==> src/rtl/pipe_stage_skid.sv <==
// Two-entry skid-buffered pipeline stage: a main register drives out_data and a skid
// register absorbs one beat, so in_ready can come from registered state only.
module pipe_stage_skid #(
  parameter int DATA_W      = 120,
  parameter int ZERO_BUBBLE = 1
) (
  input  logic              clk,
  input  logic              rst,
  input  logic              flush,
  input  logic              in_valid,
  output logic              in_ready,
  input  logic [DATA_W-1:0] in_data,
  output logic              out_valid,
  input  logic              out_ready,
  output logic [DATA_W-1:0] out_data,
  output logic [1:0]        occupancy
);

  // state | meaning
  // EMPTY | no beat held; main may hold a stale or zero payload
  // ONE   | main holds the head beat, skid free
  // TWO   | main holds the head beat, skid holds the next one; upstream stalled
  typedef enum logic [1:0] {
    EMPTY = 2'd0,
    ONE   = 2'd1,
    TWO   = 2'd2
  } state_e;

  generate
    if (DATA_W < 1 || DATA_W > 1024) begin : g_bad_width
      $error("pipe_stage_skid: DATA_W out of range 1..1024");
    end
  endgenerate

  state_e            state_q, state_d;
  logic              in_ready_q, in_ready_d;
  logic              out_valid_q, out_valid_d;
  logic [DATA_W-1:0] main_q, main_d;
  logic [DATA_W-1:0] skid_q, skid_d;
  logic              accept;
  logic              emit;

  assign accept = in_valid & in_ready_q;
  assign emit   = out_valid_q & out_ready;

  always_comb begin
    state_d = state_q;
    main_d  = main_q;
    skid_d  = skid_q;
    if (flush) begin
      state_d = EMPTY;
      if (ZERO_BUBBLE != 0) begin
        main_d = '0;
        skid_d = '0;
      end
    end else begin
      unique case (state_q)
        EMPTY: begin
          if (accept) begin
            state_d = ONE;
            main_d  = in_data;
          end
        end
        ONE: begin
          if (accept && !emit) begin
            state_d = TWO;
            skid_d  = in_data;
          end else if (emit && !accept) begin
            state_d = EMPTY;
          end else if (accept && emit) begin
            main_d = in_data;
          end
        end
        TWO: begin
          if (emit) begin
            state_d = ONE;
            main_d  = skid_q;
          end
        end
        default: state_d = EMPTY;
      endcase
    end
    in_ready_d  = (state_d != TWO);
    out_valid_d = (state_d != EMPTY);
  end

  always_ff @(posedge clk) begin
    if (rst) begin
      state_q     <= EMPTY;
      in_ready_q  <= 1'b1;
      out_valid_q <= 1'b0;
      if (ZERO_BUBBLE != 0) begin
        main_q <= '0;
        skid_q <= '0;
      end
    end else begin
      state_q     <= state_d;
      in_ready_q  <= in_ready_d;
      out_valid_q <= out_valid_d;
      main_q      <= main_d;
      skid_q      <= skid_d;
    end
  end

  // With ZERO_BUBBLE the idle bus reads zero even though main keeps the last beat.
  assign out_data  = (ZERO_BUBBLE != 0 && !out_valid_q) ? '0 : main_q;
  assign in_ready  = in_ready_q;
  assign out_valid = out_valid_q;
  assign occupancy = state_q;

endmodule

==> config.mk <==
export PLATFORM = ihp-sg13g2
export DESIGN_NAME = pipe_stage_skid
export DESIGN_NICKNAME = d
export VERILOG_FILES = /design/src/rtl/pipe_stage_skid.sv
export SDC_FILE = /design/constraint.sdc
export NUM_CORES = 1
export LEC_CHECK = 0
export BUFFER_PORTS_ARGS = -buffer_cell sg13g2_buf_2
export CAP_MARGIN = 20
export CORE_UTILIZATION = 51
export DETAILED_ROUTE_END_ITERATION = 10
export GPL_TIMING_DRIVEN = 0
export MAX_ROUTING_LAYER = Metal4
export PLACE_DENSITY_LB_ADDON = 0.05
export SLEW_MARGIN = 25
export SYNTH_ARGS = -nofsm -noshare
export SYNTH_HDL_FRONTEND = slang
export SYNTH_SLANG_ARGS = --single-unit
==> constraint.sdc <==
create_clock -name clk -period 1.1 [get_ports clk]
set_input_delay 0 -clock clk [delete_from_list [all_inputs] [get_ports clk]]
set_output_delay 0 -clock clk [all_outputs]
set_load 0.02 [all_outputs]
==> results of run 1 <==
placed cells by master, fill, tap and decap left out, drive strengths merged, types with 2 or more instances in the layout:
master       count
a21oi          122
and2           125
buf            596
dfrbpq         244
dlygate4sd3    121
inv              2
mux2           120
nand2          242
nand2b         122
nand4          120
nor2             3
o21ai          121
tiehi          244
state kept, by name (all words and copies together) (netlist names):
register and count:
in_ready 1, main_q 120, occupancy 2, out_valid 1, skid_q 120
path summary, 6_finish.rpt:
check / startpoint / end / cells after the start
setup / recovery: occupancy[0] / main_q[13] / 8
hold / removal: rst / main_q[108] / 6
setup reg to reg: occupancy[0] / main_q[13] / 8
hold reg to reg: main_q[89] / main_q[89] / 2
kinds of logic after synthesis:
| logic type | count (synthesis) | share of synthesized area |
|---|---|---|
| AOI/OAI and AO/OA | 244 | 0.0948 |
| buffers and inverters | 140 | 0.0690 |
| DFF | 244 | 0.511 |
| and+or+nand+nor | 618 | 0.231 |
| other | 1 | 0.000311 |
| muxes | 120 | 0.0932 |
critical path: stages (launching register included):
cell	delay, ps
dfrbpq_2	230
nand2b_2	150
buf_8	100
buf_16	90
buf_16	80
buf_16	70
mux2_1	130
nand2_1	110
o21ai_1	160
final cells by class:
class,count,area [um^2]
plain buffers,127,2460
clock buffers,41,1660
clock inverters,1,10.9
fillers,1596,8220
inverters,1,10.9
multi-input cells,982,10800
flip-flops and latches,244,12000
tie cells,244,1770
repair buffers,549,8360
through the flow:
stage	utilization	hold slack (ps)	setup TNS, ps	instance area (um^2)	setup slack, ps
finish	0.818	112	-15590	37000	-169
floorplan	-	106	0	25100	0.902
CTS	0.770	74.0	-21760	34800	-113
global placement	0.606	178	-19840	27400	-112
global route	0.818	99.2	-30970	37000	-218
detailed placement	0.627	183	-159470	28300	-816
per-layer routing:
metal | global-route usage | wire, um
Metal2 | 0.316 | 34200
Metal3 | 0.191 | 26000
Metal4 | 0.000842 | 2640
Metal5 | - | 0
power groups by stage:
stage | clock network (mW) | logic, mW | registers [mW]
3_5_place_dp | 0 | 1.44 | 12.4
2_1_floorplan | 0 | 0.867 | 12.4
4_1_cts | 7.53 | 2.07 | 12.3
6_report | 7.48 | 2.38 | 12.3
3_3_place_gp | 0 | 1.32 | 12.4
5_1_grt | 7.88 | 2.53 | 12.3
timing repair:
item	in CTS	in global routing
cloned	0	0
pin swaps	111	181
hold buffers	121	0
setup buffers	34	22
gates resized for setup	374	294
setup endpoints to repair	342	345
endpoints found under the hold margin	186	0
==> impl_results.md, run 1 <==
- Die span in x: 249 um
- Total wire length: 62900 um
- Tightest Hold Check Type: input pin to flip-flop
- Final setup viols: 236
- Post-Synthesis Cells: 1367
- Clk_skew: 4.84 ps
- Count leader, synth: dfrbpq_1
- Max Clk Rate: 788 MHz
- Sequential-to-total area share from yosys stat: 0.511
- Clock sinks: 244
- GRT Resource Usage Total: 0.171
- Die Ht: 249 um
- Die ar.: 0.0620 mm^2
- Clock Path Buffers: 3
- CTS H-tree depth: 3
- Nets: 2314
- Status: complete, but fails checks
- Max-Slew Margin vs Limit: 0.884
- Average vias per placed instance: 5.64
- Post-synth top cells: dfrbpq_1 (244), nand2_1 (242), and2_1 (124)
- CTS tree: done
- Flops & latches, synth: 244
- Routed len/inst: 28.7 um
- Logic pwr share: 0.107
- Final period util: 1.15
- Post-route setup slack: -169 ps
- Post-synth cell types: 23
- Worst slew pin tran: 290 ps
- Power after layout: 22.2 mW
- R2r setup slk: -170 ps
- Tap cells: 0
- Port bufs: 248
- Fin crit period: 1270 ps
- First-pass GRT wire length: 89800 um
- Fin. Hold Viols: 0
- DRC errors left: 0
- P_leak: 922 nW
- Max-fanout violation count: 0
- Worst VDD drop: 9.87 mV
- Core area: 0.0452 mm^2
- Clock Power Share: 0.337
- PD cells: 600 mW/mm^2
- CP required: 1240 ps
- Max-cap violations: 0
- Switching Share: 0.170
- Yosys top cell by area: dfrbpq_1
- Crit path kind: flip-flop to flip-flop
- Root buffer cell: buf_8
- Vias in the first global route: 12800
- Crit end category: flip-flop
- Failing checks: negative setup slack
- YS warnings: 1
- Initial Util: 0.517
- Detailed Routing Iterations Pass 1: 5
- Layout cell share with drive strength beyond 1: 0.336
- Post-DP HPWL: 42900 um
- CP arrival: 1410 ps
- Syn Area/Cell: 17.1 um^2
- Sequential power share: 0.556
- Gpl congestion: 0.676
- Sw Pwr: 3.78 mW
- Top-Level Pins: 249
- Unrepaired setup endpoints after global routing: yes
- Most used DFF post-synth: dfrbpq_1
- Cell Area, Synth: 0.0234 mm^2
- Pint: 18.4 mW
- Area delta synth->final: 58.3%
- Worst-Skew Late Latency: 290 ps
- FP Rows: 56
- Initial antenna violation count: 0
- Vias: 12400
- Clock buffer count from CTS: 40
- CP Launch Type: flip-flop
- Synth top area cells: dfrbpq_1 (51%), mux2_1 (9.3%), nand2_1 (7.5%)
- 1st-iter DRT viols: 797
- Overflow after GRT: 0
- CP max FO: 8
- Slew Viols, Final: 0
- DP Cell Count: 1989
- Fin cells: 2189
- N_diodes: 0
- Detail Route Antenna Nets: 0
- Largest net degree at the start of global routing: 9
- Yosys top cell area share: 0.511
- Reg clk slew, reported paths: 30 ps
(Power assumes the default switching activity.)
==> run 2, diff against run 1 <==
--- a/config.mk
+++ b/config.mk
@@ -12,6 +12,7 @@
 export GPL_TIMING_DRIVEN = 0
 export MAX_ROUTING_LAYER = Metal4
 export PLACE_DENSITY_LB_ADDON = 0.05
+export RECOVER_POWER = 100
 export SLEW_MARGIN = 25
 export SYNTH_ARGS = -nofsm -noshare
 export SYNTH_HDL_FRONTEND = slang
==> run 2 against run 1 <==
Net effect: the flow still finishes with violations (negative setup slack); critical path depth stayed put; clock skew is essentially flat; worst hold slack barely moved; highest routed layer unchanged; clock power is essentially flat; combinational power is essentially flat; critical path type unchanged; count of clock-buffer cells in the layout unchanged; die area unchanged.
==> impl_results.md, run 2 (synthesis gave the netlist of run 1 again) <==
- N_diodes: 0
- Root buffer cell: buf_8
- Max-Slew Margin vs Limit: 0.884
- Most common cell after layout, fill and taps aside: buf_2
- Failing checks: negative setup slack
- Hold Startpoint: rst
- GRT Resource Usage Total: 0.171
- Detail Route Antenna Nets: 0
- Fin crit period: 1270 ps
- CP Launch Type: flip-flop
- Max-cap violations: 0
- Commonest cells after routing, fill and taps aside: buf_2 (269), tiehi (244), dfrbpq_1 (240)
- Clock sinks: 244
- Worst slew pin tran: 290 ps
- Layout cell share with drive strength beyond 1: 0.335
- Max-fanout violation count: 0
- Fill count: 1596
- Vias in the first global route: 12800
- Status: complete, but fails checks
- CP arrival: 1410 ps
- Initial antenna violation count: 0
- Vias: 12300
- Largest net degree at the start of global routing: 9
- Most frequent CP cell: buf_16
- Die ar.: 0.0620 mm^2
- Cell count of the worst reg-to-reg path: 8
- Tap cells: 0
- CP max FO: 8
- Slowest-stage cell, CP: dfrbpq_2
- Initial Util: 0.517
- Post-DP HPWL: 42900 um
- Max Clk Rate: 788 MHz
- 1st-iter DRT viols: 807
- Fin. Hold Viols: 0
- Final period util: 1.15
- First-pass GRT wire length: 89800 um
- Post-Place Worst Slack: -816 ps
- Clock buffer count from CTS: 40
- FP Rows: 56
- Crit path kind: flip-flop to flip-flop
- Gpl congestion: 0.676
- Average vias per placed instance: 5.63
- DRC errors left: 0
- Worst R2R End: main_q[13]
- Die Ht: 249 um
- Die span in x: 249 um
- Reg clk slew, reported paths: 30 ps
- Detailed Routing Iterations Pass 1: 4
- Clock Path Buffers: 3
- CTS tree: done
- Crit-path cells: nand2b_2, buf_8, buf_16, buf_16, buf_16, mux2_1, nand2_1, o21ai_1
- Port bufs: 248
- Post-route setup slack: -169 ps
- Slowest cell delay on critical path: 230 ps
- R2r setup slk: -170 ps
- Area delta synth->final: 58.3%
- Reg-to-Reg Start: occupancy[0]
- P_leak: 922 nW
- Metal4 WL: 2530 um
- Total wire length: 62900 um
- Routed Metal2 length: 34300 um
- Overflow after GRT: 0
- Routed len/inst: 28.7 um
- CP required: 1240 ps
- Final setup viols: 236
- Nets: 2314
- Worst VDD drop: 9.87 mV
- CTS H-tree depth: 3
- Core area: 0.0452 mm^2
- WHS Path Cells: 6
- Clk_skew: 4.92 ps
- Unrepaired setup endpoints after global routing: yes
- Crit end category: flip-flop
- Top-Level Pins: 249
- Worst-Skew Late Latency: 290 ps
- Hold endpoint: main_q[108]
- Tightest Hold Check Type: input pin to flip-flop
- Slew Viols, Final: 0
- Util after Layout: 0.818
- PD cells: 600 mW/mm^2
- WL Metal3: 26000 um
-- run 2: cell count changes in the layout (fill, tap and decap cells not counted) --
cell,delta
buf_1,+2
buf_2,-2
-- run 2: metal layers --
metal / global-route usage / share of wire / vias up
Metal3: 0.191 / 0.41 / 333
Metal4: 0.000842 / 0.040 / 0
Metal1: - / - / 6292
Metal5: - / 0 / -
Metal2: 0.316 / 0.55 / 5707
-- run 2: worst max-delay path by stage --
stage / startpoint / cells after the start / to
finish: occupancy[0] / 8 / main_q[13]
global route: occupancy[1] / 9 / main_q[13]
CTS: out_valid / 9 / main_q[38]
detailed placement: occupancy[0] / 9 / skid_q[107]
global placement: out_valid / 5 / out_data[72]
floorplan: out_valid / 9 / main_q[10]
-- run 2: where the power goes --
| group | internal, mW | switching (mW) | total (mW) |
|---|---|---|---|
| registers | 12.3 | 0.0690 | 12.3 |
| clock network | 4.83 | 2.66 | 7.49 |
| logic | 1.32 | 1.06 | 2.38 |
| total | 18.4 | 3.78 | 22.2 |
-- run 2: cell type report --
class	count	area (um^2)	area share
buffer	127	2460	0.0666
clock buffer	41	1660	0.0450
clock inverter	1	10.9	0.000294
inverter	1	10.9	0.000294
multi-input combinational	982	10800	0.291
sequential	244	12000	0.323
tie	244	1770	0.0479
timing repair buffer	549	8360	0.226
-- run 2: critical path, delay by kind of cell, from the launching register on --
kind | cells | cell delay [ps]
flip-flops | 1 | 230
buffers and inverters | 4 | 340
AND/OR/NAND/NOR | 2 | 260
AO/OA/AOI/OAI | 1 | 160
multiplexers | 1 | 130
-- run 2: per-stage QoR --
| stage | std cells | power (mW) | hold slack [ps] | area [um^2] | TNS, ps |
|---|---|---|---|---|---|
| after floorplan | 1610 | 13.3 | 106 | 25100 | 0 |
| final | 2189 | 22.2 | 112 | 37000 | -15480 |
| after CTS | 2182 | 21.9 | 74.0 | 34800 | -21760 |
| after global routing | 2189 | 22.8 | 99.2 | 37000 | -30950 |
| after global placement | 1858 | 13.7 | 178 | 27400 | -19840 |
| after detailed placement | 1989 | 13.9 | 183 | 28300 | -159470 |
-- run 2: repair_timing --
action,4_1_cts,5_1_grt
endpoints found under the hold margin,186,0
endpoints found under the setup margin,342,345
resized for setup,374,294
hold buffers,121,0
pin swaps,111,181
setup buffers,34,22
